===== src/rtl/alu_exec_unit.sv =====
// Execute-stage arithmetic block: secondary ALU decoder, ALU with zero flag,
// branch-target adder, and a stallable EX/MEM copy of the ALU result.
module alu_exec_unit #(
  parameter int WIDTH = 32
) (
  input  logic             clk,
  input  logic             reset,
  input  logic             stall,
  input  logic [3:0]       alu_ctrl_in,
  input  logic [5:0]       funct,
  input  logic [WIDTH-1:0] src_a,
  input  logic [WIDTH-1:0] src_b,
  input  logic [WIDTH-1:0] pc_plus4,
  input  logic [WIDTH-1:0] sign_imm,
  output logic [3:0]       alu_ctrl_final,
  output logic             multiply,
  output logic             mfhi,
  output logic             mflo,
  output logic [WIDTH-1:0] alu_out,
  output logic             zero,
  output logic [WIDTH-1:0] branch_target,
  output logic [WIDTH-1:0] alu_out_q,
  output logic             zero_q
);

  typedef enum logic [3:0] {
    OP_AND  = 4'b0000,
    OP_OR   = 4'b0001,
    OP_ADD  = 4'b0010,
    OP_XOR  = 4'b0011,
    OP_SUB  = 4'b0110,
    OP_SLT  = 4'b0111,
    OP_SLTU = 4'b1000,
    OP_SLL  = 4'b1001,
    OP_SRL  = 4'b1010,
    OP_SRA  = 4'b1011,
    OP_NOR  = 4'b1100,
    OP_LUI  = 4'b1101,
    OP_RTYPE = 4'b1111
  } aluOp_e;

  logic [4:0] shamt;
  logic       ltSigned;
  logic       ltUnsigned;

  always_comb begin
    alu_ctrl_final = alu_ctrl_in;
    multiply       = 1'b0;
    mfhi           = 1'b0;
    mflo           = 1'b0;
    if (alu_ctrl_in == OP_RTYPE) begin
      alu_ctrl_final = OP_ADD;
      unique case (funct)
        6'h20, 6'h21: alu_ctrl_final = OP_ADD;
        6'h22, 6'h23: alu_ctrl_final = OP_SUB;
        6'h24:        alu_ctrl_final = OP_AND;
        6'h25:        alu_ctrl_final = OP_OR;
        6'h26:        alu_ctrl_final = OP_XOR;
        6'h27:        alu_ctrl_final = OP_NOR;
        6'h2A:        alu_ctrl_final = OP_SLT;
        6'h2B:        alu_ctrl_final = OP_SLTU;
        6'h00:        alu_ctrl_final = OP_SLL;
        6'h02:        alu_ctrl_final = OP_SRL;
        6'h03:        alu_ctrl_final = OP_SRA;
        6'h18:        multiply = 1'b1;
        6'h10:        mfhi     = 1'b1;
        6'h12:        mflo     = 1'b1;
        default:      alu_ctrl_final = OP_ADD;
      endcase
    end
  end

  // Shift amount arrives on src_a: the datapath muxes shamt there.
  assign shamt      = src_a[4:0];
  assign ltSigned   = $signed(src_a) < $signed(src_b);
  assign ltUnsigned = src_a < src_b;

  always_comb begin
    alu_out = '0;
    case (alu_ctrl_final)
      OP_AND:  alu_out = src_a & src_b;
      OP_OR:   alu_out = src_a | src_b;
      OP_ADD:  alu_out = src_a + src_b;
      OP_XOR:  alu_out = src_a ^ src_b;
      OP_SUB:  alu_out = src_a - src_b;
      OP_SLT:  alu_out = {{(WIDTH-1){1'b0}}, ltSigned};
      OP_SLTU: alu_out = {{(WIDTH-1){1'b0}}, ltUnsigned};
      OP_SLL:  alu_out = src_b << shamt;
      OP_SRL:  alu_out = src_b >> shamt;
      OP_SRA:  alu_out = $signed(src_b) >>> shamt;
      OP_NOR:  alu_out = ~(src_a | src_b);
      OP_LUI:  alu_out = src_b << 16;
      default: alu_out = '0;
    endcase
  end

  assign zero          = (alu_out == '0);
  assign branch_target = pc_plus4 + (sign_imm << 2);

  always_ff @(posedge clk) begin
    if (reset) begin
      alu_out_q <= '0;
      zero_q    <= 1'b1;
    end else if (!stall) begin
      alu_out_q <= alu_out;
      zero_q    <= zero;
    end
  end

endmodule


===== config.mk =====
export PLATFORM = ihp-sg13g2
export DESIGN_NAME = alu_exec_unit
export DESIGN_NICKNAME = d
export VERILOG_FILES = /design/src/rtl/alu_exec_unit.sv
export SDC_FILE = /design/constraint.sdc
export NUM_CORES = 1
export LEC_CHECK = 0
export BUFFER_PORTS_ARGS = -buffer_cell sg13g2_buf_2
export CAP_MARGIN = 40
export CORE_ASPECT_RATIO = 2
export CORE_MARGIN = 22
export CORE_UTILIZATION = 41
export CTS_CLUSTER_SIZE = 7
export DETAILED_ROUTE_END_ITERATION = 8
export SLEW_MARGIN = 10
export SYNTH_ARGS = -nofsm -noshare
export SYNTH_HDL_FRONTEND = slang
export SYNTH_SLANG_ARGS = --single-unit
export TNS_END_PERCENT = 50

===== constraint.sdc =====
create_clock -name clk -period 4.45 [get_ports clk]
set_input_delay 0.6675 -clock clk [delete_from_list [all_inputs] [get_ports clk]]
set_output_delay 0.6675 -clock clk [all_outputs]
set_load 0.05 [all_outputs]

# Word-level counts from Yosys, hierarchy flattened
# Index checks and enable logic that the tools add are counted.
# classes
addsub	3
order_cmp	2
n_eq_ne	25
shifts	3
mux	9
bitwise	4
reduce_logical	4
# op_table
op	count
one-hot mux 32 bit (12 select lines)	1
adder 32 bit	2
less-than comparator 32 bit	2
== test 6 bit, second input constant	8
one-hot mux 4 bit (10 select lines)	1
bitwise AND 32 bit	1
logical NOT 32 bit	1
NOT 32 bit	1
bitwise OR 32 bit	1
<< shifter 32 x 5 -> 32 bit	1
right shift 32 x 5 -> 32 bit	1
>>> shifter 32 x 5 -> 32 bit	1
subtractor 32 bit	1
bitwise XOR 32 bit	1
== test 4 bit, second input constant	7
== test 6 x 5 -> 1 bit, second input constant	3
== test 6 x 2 -> 1 bit, second input constant	2
== test 4 x 2 -> 1 bit, second input constant	2
== test 4 x 3 -> 1 bit, second input constant	2
logical NOT 6 bit	1
two-way mux 1 bit	6
== test 4 x 1 -> 1 bit, second input constant	1
logical NOT 4 bit	1
two-way mux 4 bit	1
OR reduction 2 bit	1
# totals
ff_bits	33
in_bits	141

# Depth between registers and ports, before layout
# Gate-level depths: netlist of the first run.
# depth
ltp_word	7
ltp_mapped	24
ltp_nobuf	17

# Worst setup path before layout of the first run
# No wires, ideal clock.
# synth_path
path_kind	in2out
startpoint	input port src_a[1]
endpoint	output port zero
arrival_ns	4.003
required_ns	3.783
slack_ns	-0.221
path_stages	17
n_path_buf	4
cell_sequence	buf_8 > buf_2 > buf_1 > buf_2 > mux4_1 > mux2_1 > nand2_1 > nand4_1 > a22oi_1 > nand4_1 > nor4_1 > nand4_1 > nor4_1 > nand4_1 > nor4_2 > nand4_1 > nor3_1
# synth_between
word_cells_on_any_way	13
classes_between	add/sub: 2; order compare: 2; shift: 3; mux: 1; bitwise: 4; reduce/logical: 1
# synth_rtl
element	line	rtl
from (decl)	11	input logic [WIDTH-1:0] src_a,
subtractor 32 bit (tied with other cells)	85	OP_SUB: alu_out = src_a - src_b;
one-hot mux 32 bit (12 select lines) (*)	80	case (alu_ctrl_final)
named net alu_out[2]	19	output logic [WIDTH-1:0] alu_out,
logical NOT 32 bit (*)	97	assign zero = (alu_out == '0);
to (decl)	20	output logic zero,
# The timed path passes the listed nets; every way through them passes the cells marked *.

# Worst setup path after layout of the first run
# layout_path
startpoint	input port src_a[2]
endpoint	output port zero
# layout_between
elab_chain_cells	4
word_cells_on_any_way	13
classes_between	add/sub: 2; order compare: 2; shift: 3; mux: 1; bitwise: 4; reduce/logical: 1
# layout_lines
element	line
branches (longest 2 deep; another with subtractor 32 bit)	-
one-hot mux 32 bit (12 select lines) (*)	80
logical NOT 32 bit (*)	97
# Mark *: on every way between the ends.

==> results of run 1 <==
[worst max-delay path: cells and delay by family]
kind,cells,cell delay [ns]
multiplexers,1,0.21
AND/OR/NAND/NOR,8,1.28
buffers and inverters,10,1.21
AO/OA/AOI/OAI,2,0.35
[worst min path at each step]
| stage | to | slack, ns |
|---|---|---|
| 3_3_place_gp | alu_out_q[12] | 0.29 |
| 3_5_place_dp | alu_out_q[27] | 0.30 |
| 4_1_cts | alu_out_q[7] | 0.31 |
| 5_1_grt | alu_out_q[7] | 0.31 |
| 6_report | alu_out_q[7] | 0.31 |
| 2_1_floorplan | alu_out_q[12] | 0.43 |
[stage by stage]
stage	cells	utilization, %	setup slack, ns
6_report	2647	50.2	0.0544
5_1_grt	2647	50.2	-0.148
4_1_cts	2620	49.2	0.00547
3_5_place_dp	2581	48.0	-0.0892
3_3_place_gp	2581	48.0	-0.0370
2_1_floorplan	2131	-	0.0370
[registers in the layout, indices dropped and copies added, names as in the netlist]
name and count:
alu_out_q 32, zero_q 1
[power by group through the flow]
| stage | combinational [uW] | sequential, uW | clock [uW] |
|---|---|---|---|
| final | 1480 | 436 | 411 |
| after global routing | 1580 | 438 | 425 |
| after CTS | 1430 | 436 | 413 |
| after detailed placement | 1420 | 439 | 0 |
| after global placement | 1400 | 438 | 0 |
| after floorplan | 926 | 474 | 0 |
[metal layers]
layer / GRT usage [%] / share of wire (%)
Metal2: 36.2 / 45
Metal3: 16.0 / 35
Metal4: 5.49 / 20
Metal5: 0 / 0.21
[repair_timing]
item,4_1_cts,5_1_grt
hold buffers,0,0
setup buffers,23,33
gates cloned,0,0
endpoints found under the setup margin,1,6
pin swaps,8,64
resized for setup,8,69
[area by class of cell]
| cell class | instances | area [um^2] | share of cell area, % |
|---|---|---|---|
| tie cells | 33 | 240 | 0.839 |
| flip-flops and latches | 33 | 1620 | 5.67 |
| inverters | 82 | 463 | 1.62 |
| clock buffers | 9 | 408 | 1.43 |
| multi-input cells | 1678 | 18800 | 65.7 |
| clock inverters | 7 | 38.1 | 0.134 |
| repair buffers | 805 | 7010 | 24.6 |
[Yosys cell counts, types with 2 or more instances]
cell / instances / area share, %
a21o_1: 37 / 2.0
a21oi_1: 148 / 5.7
a221oi_1: 63 / 3.9
a22oi_1: 60 / 2.8
and2_1: 59 / 2.3
and3_1: 15 / 0.81
and4_1: 14 / 0.87
buf_1: 206 / 6.4
buf_16: 2 / 0.39
buf_2: 57 / 2.2
buf_4: 32 / 2.0
buf_8: 8 / 0.80
dfrbpq_1: 33 / 6.9
inv_1: 75 / 1.7
inv_2: 7 / 0.22
mux2_1: 79 / 6.1
mux4_1: 61 / 9.9
nand2_1: 207 / 6.4
nand2b_1: 42 / 1.6
nand2b_2: 3 / 0.19
nand3_1: 91 / 3.5
nand3b_1: 14 / 0.76
nand4_1: 56 / 2.6
nor2_1: 226 / 7.0
nor2_2: 2 / 0.093
nor2b_1: 36 / 1.4
nor3_1: 62 / 2.4
nor4_1: 32 / 1.5
nor4_2: 3 / 0.28
o21ai_1: 204 / 7.9
or2_1: 31 / 1.2
or3_1: 10 / 0.54
or4_1: 13 / 0.80
xnor2_1: 83 / 5.1
xor2_1: 26 / 1.6
[logic make-up after synthesis]
kind of cell / count (synthesis)
and+or+nand+nor: 917
buffers and inverters: 387
other: 1
xor gates and xnor gates: 109
AOI/OAI and AO/OA: 512
muxes: 140
DFF: 33
[placed cells by master, fill, tap and decap left out, drive strengths merged]
cell and count:
buf 814, nor2 228, nand2 207, o21ai 204, a21oi 148, nand3 91
inv 89, xnor2 83, mux2 79, a221oi 63, nor3 63, mux4 61
a22oi 60, and2 59, nand4 56, nand2b 45, a21o 37, nor2b 36
nor4 35, dfrbpq 33, tiehi 33, or2 31, xor2 26, and3 15
nand3b 14, and4 14, or4 13, or3 10
==> out/results.ini, run 1 <==
[run_status]
status=finished, final reports clean

[grt]
grt_overflow=0
grt_pass1_vias=16300
antenna_found_initial=0
track_usage_pct=13.7
grt_pass1_wl_um=125000
grt_max_degree=9

[pwr]
clock_power_share_pct=17.6
seqPwrFrac_pct=18.7
ir_drop_uv=2510
p_total_uw=2330
swShare_pct=44.5
internal-power_uw=1290
combPwrFrac_pct=63.7
total_leakage_power_uw=1.89
switchingPower_uw=1040
powerDensity_nw_per_um2=81.6

[yosys]
synth_cells=2099
synthFlopType=dfrbpq_1
synth_compound_area_share_pct=22.3
synth_comb_area_leader=simple AND/OR/NAND/NOR gates
synth_xor_area_share_pct=6.75
synth_seq_cells=33
synth_area_um2=23500
synth-simple-area-share_pct=34.3
yosys_warnings=1
syn_area_per_cell_um2=11.2
synth-seq-area-share_pct=6.89
synth_cell_types=37
synthMuxAreaShare_pct=16.0

[timing]
fin_crit_ns=4.40
hold_viol_final=0
tightest_slew_ns=1.11
min_period_over_period_pct=98.8
drv_fanout=0
tns_ns=0
holdWs_ns=0.308
fin_skew_ns=0
relSlewSlack_pct=55.9
rsz0062_at_grt=yes
max_freq_mhz=228
slew_violations=0
finalSetupViolCount=0

[floorplanning]
start_util_pct=41.3
pin_count=246
tap_cells=0
rows=89
dieArea_um2=81500
die_height_um=382
die_w_um=213
coreArea_um2=56800

[critical_path]
cp_slowest_cell=buf_1
start_kind=input port
crit_start=src_a[2]
cp_cell_sequence=buf_2 > inv_2 > buf_1 > buf_2 > buf_1 > mux2_1 > inv_1 > a221oi_1 > a22oi_1 > nand4_1 > nor4_2 > buf_2 > nand4_1 > nor4_2 > buf_2 > nand4_1 > buf_4 > nor4_2 > nand4_1 > nor3_2 > buf_8
crit_fanout=8
r2r_end=alu_out_q[24]
reg2reg_from=alu_out_q[24]
r2r_slack_ns=3.92
cp-end-kind=output pin
crit_end=zero
cp.required_ns=3.78
cp_data_arrival_time_ns=3.73
crit_type=in -> out
r2r_cells=3
slowest_delay_ns=0.23

[min_path]
worstHoldPathType=reg -> reg
holdPathStages=2
min_from=alu_out_q[7]

[routing]
drc=0
finalWirelength_um=87400
dr_wl_metal3_um=30200
wl_metal2_um=39500
routed-via-count=18600
dr_wl_metal4_um=17500
first_pass_iters=5
wl_per_cell_um=33.0
ant_nets=0
vias_per_cell=7.04
drt_iter0_drc=1771

[clocking]
clk_pin_slew_ns=0.02
cts_buffers=9
htreeDepth=3
clk_latency_ns=0.16
tritoncts=built
cts.sinks=33
clock-root-buffer=buf_16
cts_buffer_depth=2

[layout]
finalNetCount=2783
design_area_um2=28500
nFillCells=3621
drive_above_1_share_pct=15.4
diodes=0
area_growth_pct=21.6

[placed_design]
post_dp_cell_area_um2=27300
gp_congestion=0.715
portBuffers=239
dp.final_hpwl_um=75700

[flow_run]
max_cap_viol_count=0

(Power assumes the default switching activity.)
==> inputs of run 2 (changes only) <==
--- a/config.mk
+++ b/config.mk
@@ -8,7 +8,7 @@
 export BUFFER_PORTS_ARGS = -buffer_cell sg13g2_buf_2
 export CAP_MARGIN = 40
 export CORE_ASPECT_RATIO = 2
-export CORE_MARGIN = 22
+export CORE_MARGIN = 20
 export CORE_UTILIZATION = 41
 export CTS_CLUSTER_SIZE = 7
 export DETAILED_ROUTE_END_ITERATION = 8
==> run 2 against run 1 <==
The flow now finishes with violations (negative setup slack). Fmax shrank 3.5%. Routed wire length rose by 1.3%. Combinational power is essentially flat. Non-clock buffer count grew 50. Global-route usage up 0.65 points. Total power grew 1.1%. Die area down 2.9%. Clock skew stayed put. Critical path depth up 5. Utilization grew 1.5 points. Critical endpoint unchanged.
==> out/results.ini, run 2 (synthesized netlist as in run 1, its figures left out) <==
[run_status]
status=finished, violations left
violations=negative setup slack

[timing]
slew_violations=0
fin_ws_ns=-0.104
relSlewSlack_pct=70.8
tns_ns=-0.104
hold_viol_final=0
fin_crit_ns=4.55
fin_skew_ns=0
min_period_over_period_pct=102
tightest_slew_ns=0.733
rsz0062_at_grt=yes
drv_fanout=0
max_freq_mhz=220
holdWs_ns=0.306
finalSetupViolCount=1

[layout]
final_common_cell=buf_1
finalNetCount=2833
design_area_um2=29000
diodes=0
largest-register=alu_out_q
largest_registers=alu_out_q (32), zero_q (1)
drive_above_1_share_pct=15.3
nFillCells=3481
largest_reg_flops=32
layout_common_cells=491 x buf_1, 302 x buf_2, 224 x nor2_1
area_growth_pct=23.8

[floorplanning]
tap_cells=0
die_w_um=209
pin_count=246
start_util_pct=41.7
dieArea_um2=79100
coreArea_um2=56200
rows=88
die_height_um=378

[clocking]
cts_buffer_depth=2
clock-root-buffer=buf_16
cts.sinks=33
htreeDepth=3
clk_latency_ns=0.16
holdBufCountCts=0
cts_buffers=9
tritoncts=built
clk_pin_slew_ns=0.02

[critical_path]
start_kind=input port
cp_data_arrival_time_ns=3.89
cp.required_ns=3.78
crit_type=in -> out
cpMostUsedCell=nand4_1
critical_path.top_delay_family=simple AND/OR/NAND/NOR gates
cp_slowest_cell=nand4_1
slowest_delay_ns=0.23
critPathBufInv=10
crit_fanout=5
cp-end-kind=output pin

[routing]
drc=0
dr_wl_metal4_um=18300
routed-via-count=18800
drt_iter0_drc=2099
wl_per_cell_um=32.8
ant_nets=0
finalWirelength_um=88500
route.top_layer_used=Metal5
wl_metal2_um=40100
vias_per_cell=6.96
first_pass_iters=5
dr_wl_metal3_um=29900

[grt]
track_usage_pct=14.4
grt_overflow=0
antenna_found_initial=0
grt_max_degree=9
grt_pass1_wl_um=128000
grt_pass1_vias=17000

[placed_design]
post_dp_cell_area_um2=27500
gp_congestion=0.734
portBuffers=239
dp.final_hpwl_um=76200

[pwr]
p_total_uw=2350
ir_drop_uv=2210
total_leakage_power_uw=1.84
powerDensity_nw_per_um2=81.1

[flow_run]
max_cap_viol_count=0

[min_path]
worstHoldPathType=reg -> reg

==> run 2: cell count changes in the layout (fill, tap and decap cells not counted), moves of 4 or more <==
| cell | previous run | this run |
|---|---|---|
| buf_1 | 448 | 491 |
| buf_2 | 309 | 302 |
| buf_8 | 22 | 26 |
| buf_4 | 24 | 33 |
==> run 2: metal layers <==
| metal | global-route usage, % | vias up |
|---|---|---|
| Metal1 | - | 8604 |
| Metal3 | 16.3 | 1579 |
| Metal2 | 37.9 | 8531 |
| Metal4 | 6.81 | 48 |
| Metal5 | 0 | - |
==> run 2: final timing paths <==
check             endpoint  slack [ns]  cells after the start          start
max                   zero       -0.10                     26       funct[0]
min          alu_out_q[15]        0.31                      2  alu_out_q[15]
max reg2reg  alu_out_q[26]        3.91                      3  alu_out_q[26]
min reg2reg  alu_out_q[15]        0.31                      2  alu_out_q[15]
==> run 2: timing repair <==
action | in CTS | in global routing
resized for setup | 36 | 48
endpoints found under the setup margin | 1 | 8
setup buffers | 73 | 30
pin swaps | 34 | 55
==> run 2: final cells by class <==
cell class | count | area, um^2 | share of cell area [%]
Clock buffer | 9 | 408 | 1.41
Clock inverter | 7 | 38.1 | 0.131
Inverter | 82 | 466 | 1.61
Multi-Input combinational cell | 1678 | 18700 | 64.5
Sequential cell | 33 | 1620 | 5.57
Tie cell | 33 | 240 | 0.825
Timing Repair Buffer | 855 | 7530 | 25.9
==> run 2: per-stage QoR <==
stage | cells | utilization [%] | setup slack (ns)
after CTS | 2680 | 51.0 | 0.000147
after global placement | 2589 | 48.9 | -0.137
final | 2697 | 51.7 | -0.104
after floorplan | 2131 | - | 0.0370
after detailed placement | 2591 | 48.9 | -0.370
after global routing | 2697 | 51.7 | -0.275
==> run 2: worst register-to-register path, stage delays in order (launching register included) <==
cell      delay, ns
dfrbpq_1       0.19
nand2_1        0.08
o21ai_1        0.06
and2_1         0.10
==> run 2: power breakdown <==
group / switching (uW) / total [uW] / internal (uW)
Sequential: 6.75 / 436 / 429
Clock: 109 / 408 / 298
Combinational: 928 / 1510 / 582
==> inputs of run 3 (changes only) <==
==> constraint.sdc (replaced) <==
create_clock -name clk -period 4.45 [get_ports clk]
set_input_delay 0.89 -clock clk [delete_from_list [all_inputs] [get_ports clk]]
set_output_delay 0.89 -clock clk [all_outputs]
set_load 0.05 [all_outputs]
==> run 3 against run 2 <==
The flow still finishes with violations (negative setup slack). Design area increased by 6.6%. Setup slack got worse by 0.51 ns. Clock-buffer cell count unchanged. Non-clock buffer count increased by 226.
==> out/results.ini, run 3 (synthesized netlist as in run 1, its figures left out) <==
[timing]
relSlewSlack_pct=65.1
fin_crit_ns=5.07
tns_ns=-1.80
min_period_over_period_pct=114
finalSetupViolCount=6
drv_fanout=0
fin_skew_ns=0
fin_ws_ns=-0.617
slew_violations=0
max_freq_mhz=197
rsz0062_at_grt=yes
hold_viol_final=0
tightest_slew_ns=0.875

[layout]
drive_above_1_share_pct=15.2
area_growth_pct=31.9
diodes=0
final_common_cell=buf_1
finalNetCount=3059
largest_registers=alu_out_q (32), zero_q (1)
design_area_um2=30900
layout_common_cells=687 x buf_1, 321 x buf_2, 224 x nor2_1
largest_reg_flops=32
fin_cells=2923
largest-register=alu_out_q

[floorplanning]
pin_count=246
dieArea_um2=79100
rows=88
die_height_um=378
tap_cells=0
die_w_um=209
start_util_pct=41.7
coreArea_um2=56200

[placed_design]
post-place-cells=2835
gp_congestion=0.706
post_dp_cell_area_um2=29500
dp.final_hpwl_um=78800
portBuffers=239

[routing]
wl_per_cell_um=31.1
drc=0
vias_per_cell=6.74
finalWirelength_um=90800
ant_nets=0
drt_iter0_drc=2082
first_pass_iters=5
routed-via-count=19700

[clocking]
htreeDepth=3
clk_pin_slew_ns=0.02
clock-root-buffer=buf_16
cts_buffers=9
cts.sinks=33
tritoncts=built
holdBufCountCts=0
cts_buffer_depth=2
clk_latency_ns=0.16

[run_status]
status=finished, violations left
violations=negative setup slack

[critical_path]
crit_fanout=6
cp.required_ns=3.56
cp_slowest_cell=nand4_1
start_kind=input port
cp_cell_sequence=buf_2 > buf_1 > nand3b_1 > a21o_1 > nand3_1 > a21o_1 > buf_2 > and4_2 > buf_1 > nand2_1 > nand4_1 > a22oi_1 > nand4_1 > nor4_2 > buf_2 > nand4_1 > nor4_2 > buf_2 > nand4_1 > nor4_2 > nand4_1 > buf_1 > nor3_2 > buf_8
cp-end-kind=output pin
cpMostUsedCell=nand4_1
cp_data_arrival_time_ns=4.18
crit_type=in -> out
slowest_delay_ns=0.26

[pwr]
powerDensity_nw_per_um2=78.4
swShare_pct=43.8
p_total_uw=2430
clock_power_share_pct=16.9
switchingPower_uw=1060
internal-power_uw=1360
ir_drop_uv=2330
combPwrFrac_pct=65.2
total_leakage_power_uw=1.74
seqPwrFrac_pct=18.0

[grt]
grt_max_degree=9
grt_overflow=0
antenna_found_initial=0
grt_pass1_vias=17600
grt_pass1_wl_um=131000
track_usage_pct=14.6

[min_path]
worstHoldPathType=reg -> reg

[flow_run]
max_cap_viol_count=0

[run 3: cell count changes in the layout (fill, tap and decap cells not counted), moves of 4 or more]
cell   delta
buf_8    +15
buf_2    +19
buf_4     -4
buf_1   +196
[run 3: timing repair]
action | 4_1_cts | 5_1_grt
setup endpoints to repair | 7 | 18
setup buffers | 36 | 40
resized for setup | 32 | 41
pin swaps | 33 | 50
[run 3: power by group through the flow]
stage / sequential [uW] / combinational [uW] / clock [uW]
finish: 436 / 1580 / 409
floorplan: 474 / 928 / 0
CTS: 436 / 1530 / 411
global route: 438 / 1680 / 425
global placement: 438 / 1470 / 0
detailed placement: 438 / 1500 / 0
[run 3: critical path: cells and delay by family]
family          cells  cell delay [ns]
simple gates       13             1.96
buf+inv             8             0.90
compound gates      3             0.41
[run 3: final timing paths]
| check | to | slack (ns) | depth (start not counted) | start |
|---|---|---|---|---|
| setup / recovery | zero | -0.62 | 24 | funct[5] |
| hold / removal | alu_out_q[12] | 0.31 | 2 | alu_out_q[12] |
| setup reg to reg | alu_out_q[10] | 3.92 | 3 | alu_out_q[10] |
| hold reg to reg | alu_out_q[12] | 0.31 | 2 | alu_out_q[12] |
[run 3: cell type report]
class	count	area [um^2]
fillers	3455	25300
tie cells	33	240
repair buffers	1081	9420
clock inverters	7	38.1
inverters	82	470
multi-input cells	1678	18800
flip-flops and latches	33	1620
clock buffers	9	408
[run 3: per-stage QoR]
stage / worst slack, ns / hold slack, ns / util, %
floorplan: -0.314 / 0.426 / -
global placement: -0.796 / 0.295 / 52.5
detailed placement: -0.843 / 0.299 / 52.5
CTS: -0.585 / 0.305 / 54.1
global route: -0.885 / 0.318 / 55.1
finish: -0.617 / 0.305 / 55.1
[run 3: layer usage]
metal | GRT usage [%] | wire [um] | share of wire [%]
Metal5 | 0 | 231 | 0.25
Metal4 | 6.91 | 19300 | 21
Metal3 | 16.7 | 30400 | 33
Metal2 | 38.3 | 40900 | 45
